<file path="config.mk">
export PLATFORM = ihp-sg13g2
export DESIGN_NAME = wb_serial_master_bridge
export DESIGN_NICKNAME = d
export VERILOG_FILES = /design/src/rtl/wb_serial_master_bridge.sv
export SDC_FILE = /design/constraint.sdc
export NUM_CORES = 1
export LEC_CHECK = 0
export BUFFER_PORTS_ARGS = -buffer_cell sg13g2_buf_1
export CAP_MARGIN = 5
export CORE_AREA = 25 25 139 199
export DETAILED_ROUTE_END_ITERATION = 12
export DIE_AREA = 0 0 164 224
export GPL_ROUTABILITY_DRIVEN = 0
export PLACE_DENSITY = 0.77
export REMOVE_ABC_BUFFERS = 1
export SLEW_MARGIN = 0
export SYNTH_ARGS = -nofsm -noshare
export SYNTH_HDL_FRONTEND = slang
export SYNTH_SLANG_ARGS = --single-unit
</file>
<file path="constraint.sdc">
create_clock -name wb_clk_i -period 2.05 [get_ports wb_clk_i]
set_input_delay 0.3075 -clock wb_clk_i [delete_from_list [all_inputs] [get_ports wb_clk_i]]
set_output_delay 0.3075 -clock wb_clk_i [all_outputs]
set_load 0.02 [all_outputs]
</file>
<file path="src/rtl/wb_serial_master_bridge.sv">
// Byte-stream to Wishbone classic bridge: cmd + 4 addr (+4 data) bytes in, one bus cycle, 1 or 4 response bytes out.
// Latency: bus cycle starts the cycle after the last frame byte; first response byte is visible the cycle after ack.
// Backpressure: rx_ready low outside IDLE/ADDR/DATA, so pending bytes wait; tx_valid/tx_data are held until tx_ready.
// Optional bus timeout with 0xEE error response: define WB_BRIDGE_TIMEOUT_EN.
module wb_serial_master_bridge #(
    parameter int TIMEOUT_CYCLES = 1024,
    parameter int CNT_W          = 11
) (
    input  logic        wb_clk_i,
    input  logic        wb_rst_i,
    input  logic [7:0]  rx_data,
    input  logic        rx_valid,
    output logic        rx_ready,
    output logic [7:0]  tx_data,
    output logic        tx_valid,
    input  logic        tx_ready,
    output logic [31:0] wb_adr_o,
    output logic [31:0] wb_dat_o,
    output logic [3:0]  wb_sel_o,
    output logic        wb_we_o,
    output logic        wb_cyc_o,
    output logic        wb_stb_o,
    input  logic        wb_ack_i,
    input  logic [31:0] wb_dat_i,
    output logic        busy
);

    // The timeout counter must be able to represent TIMEOUT_CYCLES.
    if ((2 ** CNT_W) <= TIMEOUT_CYCLES) begin : g_bad_cnt_w
        $error("CNT_W too narrow for TIMEOUT_CYCLES");
    end

    typedef enum logic [2:0] {
        ST_IDLE,
        ST_ADDR,
        ST_DATA,
        ST_BUS,
        ST_RESP
    } state_t;

    localparam logic [7:0] RESP_WR_OK  = 8'hA5;
    localparam logic [7:0] RESP_TMO    = 8'hEE;

    state_t      state_q, state_nxt;
    logic        we_q, we_nxt;
    logic [1:0]  byte_cnt_q, byte_cnt_nxt;
    logic [31:0] rdat_q, rdat_nxt;       // remaining read bytes, next one in [31:24]
    logic [1:0]  resp_left_q, resp_left_nxt;

    logic [31:0] adr_nxt, dat_nxt;
    logic [3:0]  sel_nxt;
    logic [7:0]  tx_data_nxt;
    logic        rx_acc, tx_acc;

`ifdef WB_BRIDGE_TIMEOUT_EN
    logic [CNT_W-1:0] tmo_q, tmo_nxt;
`endif

    // Next-state and next-value logic for every registered output.
    always_comb begin
        state_nxt     = state_q;
        we_nxt        = we_q;
        byte_cnt_nxt  = byte_cnt_q;
        rdat_nxt      = rdat_q;
        resp_left_nxt = resp_left_q;
        adr_nxt       = wb_adr_o;
        dat_nxt       = wb_dat_o;
        sel_nxt       = wb_sel_o;
        tx_data_nxt   = tx_data;
        rx_acc        = rx_valid && rx_ready;
        tx_acc        = tx_valid && tx_ready;
`ifdef WB_BRIDGE_TIMEOUT_EN
        tmo_nxt       = tmo_q;
`endif
        case (state_q)
            ST_IDLE: begin
                // Reserved bits set: the byte is swallowed and we stay put.
                if (rx_acc && (rx_data[6:4] == 3'b000)) begin
                    we_nxt       = rx_data[7];
                    sel_nxt      = rx_data[3:0];
                    byte_cnt_nxt = 2'd0;
                    state_nxt    = ST_ADDR;
                end
            end
            ST_ADDR: begin
                if (rx_acc) begin
                    adr_nxt      = {wb_adr_o[23:0], rx_data};
                    byte_cnt_nxt = byte_cnt_q + 2'd1;
                    if (byte_cnt_q == 2'd3) begin
                        state_nxt = we_q ? ST_DATA : ST_BUS;
                    end
                end
            end
            ST_DATA: begin
                if (rx_acc) begin
                    dat_nxt      = {wb_dat_o[23:0], rx_data};
                    byte_cnt_nxt = byte_cnt_q + 2'd1;
                    if (byte_cnt_q == 2'd3) begin
                        state_nxt = ST_BUS;
                    end
                end
            end
            ST_BUS: begin
                // Ack wins over a timeout that expires in the same cycle.
                if (wb_ack_i) begin
                    state_nxt = ST_RESP;
                    if (we_q) begin
                        tx_data_nxt   = RESP_WR_OK;
                        resp_left_nxt = 2'd0;
                    end else begin
                        tx_data_nxt   = wb_dat_i[31:24];
                        rdat_nxt      = {wb_dat_i[23:0], 8'h00};
                        resp_left_nxt = 2'd3;
                    end
                end
`ifdef WB_BRIDGE_TIMEOUT_EN
                else if (tmo_q == CNT_W'(TIMEOUT_CYCLES - 1)) begin
                    state_nxt     = ST_RESP;
                    tx_data_nxt   = RESP_TMO;
                    resp_left_nxt = 2'd0;
                end else begin
                    tmo_nxt = tmo_q + CNT_W'(1);
                end
`endif
            end
            ST_RESP: begin
                if (tx_acc) begin
                    if (resp_left_q == 2'd0) begin
                        state_nxt = ST_IDLE;
                    end else begin
                        tx_data_nxt   = rdat_q[31:24];
                        rdat_nxt      = {rdat_q[23:0], 8'h00};
                        resp_left_nxt = resp_left_q - 2'd1;
                    end
                end
            end
            default: state_nxt = ST_IDLE;
        endcase
`ifdef WB_BRIDGE_TIMEOUT_EN
        // Every bus cycle starts with a fresh timeout budget.
        if ((state_nxt == ST_BUS) && (state_q != ST_BUS)) begin
            tmo_nxt = '0;
        end
`endif
    end

    // State and output registers; outputs are derived from the next state so they are glitch-free.
    always_ff @(posedge wb_clk_i or negedge wb_rst_i) begin
        if (!wb_rst_i) begin
            state_q     <= ST_IDLE;
            we_q        <= 1'b0;
            byte_cnt_q  <= 2'd0;
            rdat_q      <= 32'h0;
            resp_left_q <= 2'd0;
            wb_adr_o    <= 32'h0;
            wb_dat_o    <= 32'h0;
            wb_sel_o    <= 4'h0;
            wb_we_o     <= 1'b0;
            wb_cyc_o    <= 1'b0;
            wb_stb_o    <= 1'b0;
            tx_data     <= 8'h0;
            tx_valid    <= 1'b0;
            rx_ready    <= 1'b0;
            busy        <= 1'b0;
        end else begin
            state_q     <= state_nxt;
            we_q        <= we_nxt;
            byte_cnt_q  <= byte_cnt_nxt;
            rdat_q      <= rdat_nxt;
            resp_left_q <= resp_left_nxt;
            wb_adr_o    <= adr_nxt;
            wb_dat_o    <= dat_nxt;
            wb_sel_o    <= sel_nxt;
            wb_we_o     <= (state_nxt == ST_BUS) && we_q;
            wb_cyc_o    <= (state_nxt == ST_BUS);
            wb_stb_o    <= (state_nxt == ST_BUS);
            tx_data     <= tx_data_nxt;
            tx_valid    <= (state_nxt == ST_RESP);
            rx_ready    <= (state_nxt == ST_IDLE) || (state_nxt == ST_ADDR) || (state_nxt == ST_DATA);
            busy        <= (state_nxt != ST_IDLE);
        end
    end

`ifdef WB_BRIDGE_TIMEOUT_EN
    // Bus timeout counter.
    always_ff @(posedge wb_clk_i or negedge wb_rst_i) begin
        if (!wb_rst_i) begin
            tmo_q <= '0;
        end else begin
            tmo_q <= tmo_nxt;
        end
    end
`endif

endmodule

</file>
==> impl_metrics.toml, run 1 <==
[clocking]
hold_buffers = 0
clockBufferDepth = 2
root_buffer = "buf_8"
cts_tree = "done"
cts_setup_buffers = 0
clock_latency_ns = 0.30
cts.repair.resized = 0
clock_sinks = 112
htreeDepth = 4
clkTransAtPathRegs_ns = 0.03
cts_buffers = 17

[synthesis]
yosysWarnings = 1
yosysUniqueCellTypes = 26
avgSynthCellArea_um2 = 23.0
yosysTopAreaCell = "dfrbpq_1"
synthTopCellsByArea = "dfrbpq_1 (64%), mux2_1 (19%), a21oi_1 (2.8%)"
yosysTopAreaCellShare_pct = 63.7
syn_inst = 375
syn_area_um2 = 8610
synth_flop_cell = "dfrbpq_1"
synth_seq_area_share_pct = 63.7
ys_ff_latch = 112

[run_status]
violations = "fanout limit"
status = "finished, violations left"

[setup_path]
r2r-start = "state_q[0]$_DFF_PN0_"
path_class = "flop to flop"
reg2reg_setup_slack_ns = 0.45
worst_setup_path_end_kind = "flop"
cp_max_fo = 8
cp.arrival_ns = 1.77
path_cells = "nand2b_1 -> or2_1 -> o21ai_1 -> buf_1 -> buf_2 -> buf_1 -> buf_1 -> nor2_1 -> a21oi_1"
startpoint = "state_q[0]$_DFF_PN0_"
slowest_delay_ns = 0.26
startpoint_type = "flop"
cp_slowest_cell = "dfrbpq_1"
reg2reg_depth = 9
endpoint = "rdat_q[22]$_DFFE_PN0P_"
reg2reg_to = "rdat_q[22]$_DFFE_PN0P_"
cp.required_ns = 2.22
crit_top_cell = "buf_1"

[drt]
drtPass1Iterations = 4
dr_wl_metal4_um = 153
wl_metal2_um = 8440
antenna_left = 0
wirelength_um = 16900
drt-vias-per-instance = 5.90
wl_per_cell_um = 30.8
drc = 0
drt_iter0_drc = 122
vias = 3243
routed-wl-metal3_um = 8310

[layout]
diodes = 0
syn_to_final_growth_pct = 21.3
stdcell_area_um2 = 10400
layout-drive-gt1-share_pct = 4.18
nets = 597
finalCoreUtilization_pct = 54.2

[timing]
fin_skew_ns = 0.00619
finalHoldViolations = 0
layout_min_cycle_time_ns = 1.60
tightest_slew_ns = 0.375
setup_ws_ns = 0.452
max_clock_freq_mhz = 626
fanout_violations = 1
finalSetupViolations = 0
slew_viol_final = 0
fin_crit_sh_pct = 77.9
holdWs_ns = 0.174
max_slew_margin_pct = 85.0
rsz0062_at_grt = "false"

[worst_hold_path]
hold_depth = 3
hold_class = "input port to flop"

[global_routing]
first_global_vias = 3614
top_usage_layer = "Metal2"
antenna_found_initial = 0
use_metal2_pct = 15.1
grt-ovfl-total = 0
globalRouteTotalUtil_pct = 6.42
use_metal4_pct = 0.0362
grt_pass1_wl_um = 26300
grt_max_degree = 17
grt_use_metal3_pct = 10.9

[placed_design]
post-place-ws_ns = 0.439
numPortBuffers = 126
placed_cell_area_um2 = 9690
dpl.hpwl_um = 13800

[die]
num_io_pins = 127
dieWidth_um = 164
row_count = 45
die_y_um = 224
core_area_um2 = 19300
initial_core_util_pct = 44.7
nWellTaps = 0
die-area_um2 = 36700

[power_and_ir_drop]
ir_drop_uv = 6820
pwr-share-clk_pct = 20.9
p_switching_uw = 2060
comb_power_share_pct = 23.4
swShare_pct = 24.5
seqPwrFrac_pct = 55.7
p_leak_uw = 0.625
p_int_uw = 6340
powerDensity_nw_per_um2 = 804
p_total_uw = 8400

[job]
max_cap_violations = 0
## through the flow
step / cells / setup TNS [ns]
2_1_floorplan: 353 / -0.687
3_3_place_gp: 532 / 0
3_5_place_dp: 533 / 0
4_1_cts: 550 / 0
5_1_grt: 550 / 0
6_report: 550 / 0
## Yosys cell counts, types with 3 or more instances
library cell,n
a21o_1,3
a21oi_1,27
and2_1,4
buf_1,7
buf_2,10
buf_4,3
dfrbpq_1,112
inv_1,20
mux2_1,88
nand2_1,11
nand2b_1,3
nand3_1,12
nor2_1,24
nor2b_1,4
nor3_1,7
o21ai_1,24
or2_1,4
## cells in the final DEF (no fill, tap or decap), drive strengths merged
cell type  count
inv           20
and2           4
nand2         12
buf          197
nor2          24
nand2b         3
and4           1
or3            1
nand3b         1
mux2          88
nor3           8
a21o           3
a22oi          2
a21oi         27
nor2b          4
dfrbpq       112
nor4           1
or2            4
nand4          2
nand3         12
o21ai         24
## power by group through the flow
stage          clock, µW  sequential [µW]  combinational, µW
2_1_floorplan          0             4990                927
3_3_place_gp           0             4670               1940
3_5_place_dp           0             4710               1990
4_1_cts             1790             4690               2000
5_1_grt             1860             4770               2160
6_report            1760             4680               1960
## how the worst min path moves through the flow
stage | from | slack [ns] | endpoint
2_1_floorplan | rdat_q[10]$_DFFE_PN0P_ | 0.28 | rdat_q[10]$_DFFE_PN0P_
5_1_grt | wb_dat_i[7] | 0.16 | rdat_q[15]$_DFFE_PN0P_
3_5_place_dp | rdat_q[31]$_DFFE_PN0P_ | 0.30 | rdat_q[31]$_DFFE_PN0P_
6_report | wb_dat_i[2] | 0.17 | rdat_q[10]$_DFFE_PN0P_
3_3_place_gp | rdat_q[10]$_DFFE_PN0P_ | 0.29 | rdat_q[10]$_DFFE_PN0P_
4_1_cts | wb_dat_i[5] | 0.16 | rdat_q[13]$_DFFE_PN0P_
## kinds of logic after synthesis
kind of cell,Yosys count,share of synthesized area (%)
buffers and inverters,42,3.96
AO/OA/AOI/OAI,56,6.07
multiplexers,88,18.5
AND/OR/NAND/NOR,77,7.69
flip-flops,112,63.7
## per-layer routing
metal   part of all wire [%]  vias to the layer above
Metal2                    50                     1453
Metal3                    49                       49
Metal1                     -                     1739
Metal5                 0.071                        -
Metal4                  0.90                        2
## worst max-delay path, delay by kind of cell, from the launching register on
| family | cells | cell delay, ns |
|---|---|---|
| simple gates | 3 | 0.36 |
| compound gates | 2 | 0.28 |
| flops | 1 | 0.26 |
| buf+inv | 4 | 0.59 |
## state kept, by name, indices dropped and copies added, names as in the netlist
register / flops
byte_cnt_q: 2
wb_adr_o: 32
we_q: 1
tx_data: 8
wb_sel_o: 4
resp_left_q: 2
rdat_q: 24
busy: 1
wb_stb_o: 1
wb_we_o: 1
state_q: 3
wb_dat_o: 32
rx_ready: 1
## final cells by class
| type | count | area [µm²] |
|---|---|---|
| Sequential cell | 112 | 5490 |
| Multi-Input combinational cell | 221 | 2780 |
| Clock buffer | 17 | 749 |
| Fill cell | 1005 | 8830 |
| Timing Repair Buffer | 180 | 1310 |
| Inverter | 20 | 109 |
(Power assumes the default switching activity.)
==> run 2: changes to the inputs <==
Clock period 2.05 ns to 1.5 ns, I/O delays scaled along.
==> run 2 against run 1 <==
The flow still finishes with violations (fanout limit). Hold slack lost 0.084 ns. Register-to-register slack got worse by 0.26 ns. Sequential power grew 36%. Global-route usage is 0.083 points higher. Non-clock buffer count rose by 3. First-iteration DRC count fell by 23%. Power increased by 37%. Critical path depth shrank 3. Core utilization increased by 0.29 points. Largest cell class unchanged. Largest power group unchanged.
==> impl_metrics.toml, run 2 (synthesized netlist as in run 1, its figures left out) <==
[drt]
antenna_left = 0
drt_iter0_drc = 94
drtPass1Iterations = 4
drc = 0
drt-vias-per-instance = 5.93
wirelength_um = 17400
vias = 3279
wl_per_cell_um = 31.4

[timing]
fanout_violations = 1
max_slew_margin_pct = 90.4
finalSetupViolations = 0
tightest_slew_ns = 0.241
fin_crit_sh_pct = 87.4
max_clock_freq_mhz = 763
rsz0062_at_grt = "false"
slew_viol_final = 0
finalHoldViolations = 0
layout_min_cycle_time_ns = 1.31
fin_skew_ns = 0.00422
setup_ws_ns = 0.189
holdWs_ns = 0.0904

[layout]
layout-drive-gt1-share_pct = 5.61
largestRegisters = "wb_adr_o x32, wb_dat_o x32, rdat_q x24"
fin_cells = 553
seq_area_um2 = 5490
syn_to_final_growth_pct = 21.9
finalCoreUtilization_pct = 54.5
nFillCells = 1010
nets = 600
final_cell_mix = "buf_1 (171), dfrbpq_1 (112), mux2_1 (88)"
diodes = 0
final_common_cell = "buf_1"
multi_input_area_um2 = 2780

[die]
nWellTaps = 0
initial_core_util_pct = 44.7
die_y_um = 224
num_io_pins = 127
dieWidth_um = 164
core_area_um2 = 19300
row_count = 45
die-area_um2 = 36700

[clocking]
root_buffer = "buf_8"
clkTransAtPathRegs_ns = 0.03
clockBufferDepth = 2
clock_latency_ns = 0.29
cts_buffers = 17
clock_sinks = 112
cts_tree = "done"
htreeDepth = 4

[global_routing]
grt_pass1_wl_um = 26500
grt-ovfl-total = 0
first_global_vias = 3606
grt_max_degree = 17
globalRouteTotalUtil_pct = 6.50
antenna_found_initial = 0

[job]
max_cap_violations = 0

[placed_design]
dpl.hpwl_um = 14100
dp_cells = 535
numPortBuffers = 126
post-place-ws_ns = 0.0435

[power_and_ir_drop]
p_leak_uw = 0.621
ir_drop_uv = 10300
powerDensity_nw_per_um2 = 1100
p_total_uw = 11500

[setup_path]
startpoint_type = "flop"
path_class = "flop to flop"
cp.arrival_ns = 1.48
cp_max_fo = 7
worst_setup_path_end_kind = "flop"
cp.required_ns = 1.67

[run_status]
status = "finished, violations left"
violations = "fanout limit"

[worst_hold_path]
hold_class = "input port to flop"
-- run 2: final timing paths --
check | start | to | slack (ns) | cells after the start
setup / recovery | state_q[0]$_DFF_PN0_ | rdat_q[24]$_DFFE_PN0P_ | 0.19 | 6
min in group asynchronous | wb_rst_i | wb_dat_o[6]$_DFFE_PN0P_ | 0.28 | 1
hold / removal | wb_dat_i[3] | rdat_q[11]$_DFFE_PN0P_ | 0.09 | 3
max in group asynchronous | wb_rst_i | wb_adr_o[27]$_DFFE_PN0P_ | 0.77 | 3
hold reg to reg | rdat_q[11]$_DFFE_PN0P_ | rdat_q[11]$_DFFE_PN0P_ | 0.30 | 2
setup reg to reg | state_q[0]$_DFF_PN0_ | rdat_q[24]$_DFFE_PN0P_ | 0.19 | 6
-- run 2: what timing repair did --
item,in CTS,in global routing
setup buffers,0,1
resized for setup,0,0
hold buffers,0,0
endpoints found under the setup margin,0,17
-- run 2: report_power, final --
part           internal (µW)  switching [µW]
sequential              5860             527
combinational           1230            1500
clock                   1600             805
total                   8690            2830
-- run 2: final cells by class --
type | count | share of cell area [%]
inverters | 20 | 1.04
clock buffers | 17 | 7.14
flip-flops and latches | 112 | 52.3
multi-input cells | 221 | 26.5
repair buffers | 183 | 13.1
-- run 2: layer usage --
metal   share of wire, %  wire length [µm]  global-route usage (%)  up-vias
Metal1                 -                 -                       -     1743
Metal2                49              8580                    15.1     1495
Metal3                49              8460                    10.9       41
Metal4               1.9               335                   0.386        0
Metal5                 0                 0                       0        -
-- run 2: worst max-delay path, cell delays in order (launching register included) --
cell and delay [ns]:
dfrbpq_1 0.24, nand2b_1 0.14, or2_1 0.19, o21ai_1 0.12, buf_2 0.14, buf_1 0.17, mux2_1 0.19
-- run 2: per-stage QoR --
stage               cell area, µm²  TNS, ns
finish                       10500        0
global route                 10500        0
CTS                          10500        0
detailed placement            9740        0
global placement              9740        0
floorplan                     8380   -24.22
==> run 3: changes to the inputs <==
Settings changed: CELL_PAD_IN_SITES_DETAIL_PLACEMENT set to 0, CELL_PAD_IN_SITES_GLOBAL_PLACEMENT set to 1, CORE_AREA 25 25 139 199 to 25 25 141 201, DIE_AREA 0 0 164 224 to 0 0 166 226, PLACE_DENSITY 0.77 to 0.87.
==> run 3 against run 2 <==
Sequential power about the same. First-iteration DRC count increased by 90%. Critical path depth grew 1. Clock power about the same. Final cell count shrank 1.1%. Combinational power is essentially flat. The run still ends with fanout limit unresolved. Clock skew rose by 0.0024 ns. Worst setup slack worse by 0.039 ns.
==> impl_metrics.toml, run 3 (synthesized netlist as in run 1, its figures left out) <==
[setup_path]
cp.required_ns = 1.67
cp_max_fo = 8
worst_setup_path_end_kind = "flop"
path_class = "flop to flop"
cp.arrival_ns = 1.52
startpoint_type = "flop"

[timing]
fanout_violations = 1
max_clock_freq_mhz = 741
setup_ws_ns = 0.150
finalHoldViolations = 0
max_slew_margin_pct = 89.2
finalSetupViolations = 0
fin_crit_sh_pct = 90.0
tightest_slew_ns = 0.271
layout_min_cycle_time_ns = 1.35
slew_viol_final = 0
fin_skew_ns = 0.00661
rsz0062_at_grt = "false"

[die]
die-area_um2 = 37500
row_count = 46
nWellTaps = 0
dieWidth_um = 166
num_io_pins = 127
die_y_um = 226
core_area_um2 = 20000
initial_core_util_pct = 43.0

[drt]
drt_iter0_drc = 179
wl_per_cell_um = 30.6
drtPass1Iterations = 4
drt-vias-per-instance = 6.03
vias = 3299
antenna_left = 0
wirelength_um = 16700
drc = 0

[layout]
syn_to_final_growth_pct = 22.5
final_common_cell = "buf_1"
largestRegisters = "wb_adr_o x32, wb_dat_o x32, rdat_q x24"
diodes = 0
layout-drive-gt1-share_pct = 7.13
nFillCells = 1039
final_cell_mix = "buf_1 (157), dfrbpq_1 (112), mux2_1 (88)"
finalCoreUtilization_pct = 52.7
nets = 594
stdcell_area_um2 = 10600

[global_routing]
grt_max_degree = 17
globalRouteTotalUtil_pct = 6.15
antenna_found_initial = 0
grt_pass1_wl_um = 26000
grt-ovfl-total = 0
first_global_vias = 3622

[placed_design]
placed_cell_area_um2 = 9800
dpl.hpwl_um = 13600
numPortBuffers = 126
post-place-ws_ns = 0.133

[power_and_ir_drop]
p_leak_uw = 0.673
powerDensity_nw_per_um2 = 1090
ir_drop_uv = 10400

[clocking]
clkTransAtPathRegs_ns = 0.03
cts_setup_buffers = 0
clock_latency_ns = 0.30
clock_sinks = 112
clockBufferDepth = 2
cts_tree = "done"
cts_buffers = 17
root_buffer = "buf_8"
htreeDepth = 4

[job]
max_cap_violations = 0

[run_status]
violations = "fanout limit"
status = "finished, violations left"

[worst_hold_path]
hold_class = "input port to flop"
[run 3: changes by cell type in the layout (fill, tap and decap cells not counted)]
cell	before	now
buf_1	171	157
buf_4	1	3
buf_2	10	11
buf_8	2	7
[run 3: worst max-delay path, cell delays in order (launching register included)]
cell and delay, ns:
dfrbpq_1 0.24, nand2b_1 0.13, or2_1 0.19, o21ai_1 0.18, buf_8 0.13, buf_1 0.16
buf_1 0.13, a21oi_1 0.07
[run 3: final cells by class]
type	instances	area (µm²)	share of cell area (%)
clock buffers	17	749	7.10
inverters	20	109	1.03
multi-input cells	221	2780	26.4
flip-flops and latches	112	5490	52.0
repair buffers	177	1420	13.5
[run 3: routing by layer]
metal / track usage (%) / vias up / routed length, µm / share of wire, %
Metal5: 0 / - / 6 / 0.036
Metal4: 0 / 2 / 142 / 0.85
Metal3: 11.1 / 45 / 8690 / 52
Metal2: 13.7 / 1520 / 7900 / 47
Metal1: - / 1732 / - / -
[run 3: power breakdown]
group	switching (µW)	internal (µW)	total (µW)
Combinational	1450	1280	2730
Sequential	530	5860	6390
Clock	802	1600	2400
[run 3: through the flow]
step	TNS, ns	hold slack [ns]	cells	power [µW]
2_1_floorplan	-24.22	0.279	353	8080
3_3_place_gp	0	0.292	530	9130
3_5_place_dp	0	0.295	530	9230
4_1_cts	0	0.0763	547	11600
5_1_grt	0	0.0867	547	12000
6_report	0	0.0925	547	11500
[run 3: repair_timing]
item / 4_1_cts / 5_1_grt
hold endpoints to repair: 0 / 0
setup endpoints to repair: 0 / 1
hold buffers: 0 / 0
resized for setup: 0 / 1
[run 3: path summary, 6_finish.rpt]
path                                       start  slack [ns]                        to  cells past startpoint
max                         state_q[0]$_DFF_PN0_        0.15    rdat_q[16]$_DFFE_PN0P_                      7
min                                  wb_dat_i[0]        0.09     rdat_q[8]$_DFFE_PN0P_                      3
max reg2reg                 state_q[0]$_DFF_PN0_        0.15    rdat_q[16]$_DFFE_PN0P_                      7
min reg2reg                rdat_q[8]$_DFFE_PN0P_        0.30     rdat_q[8]$_DFFE_PN0P_                      2
max in group asynchronous               wb_rst_i        0.75  wb_adr_o[12]$_DFFE_PN0P_                      3
min in group asynchronous               wb_rst_i        0.29   wb_dat_o[1]$_DFFE_PN0P_                      1
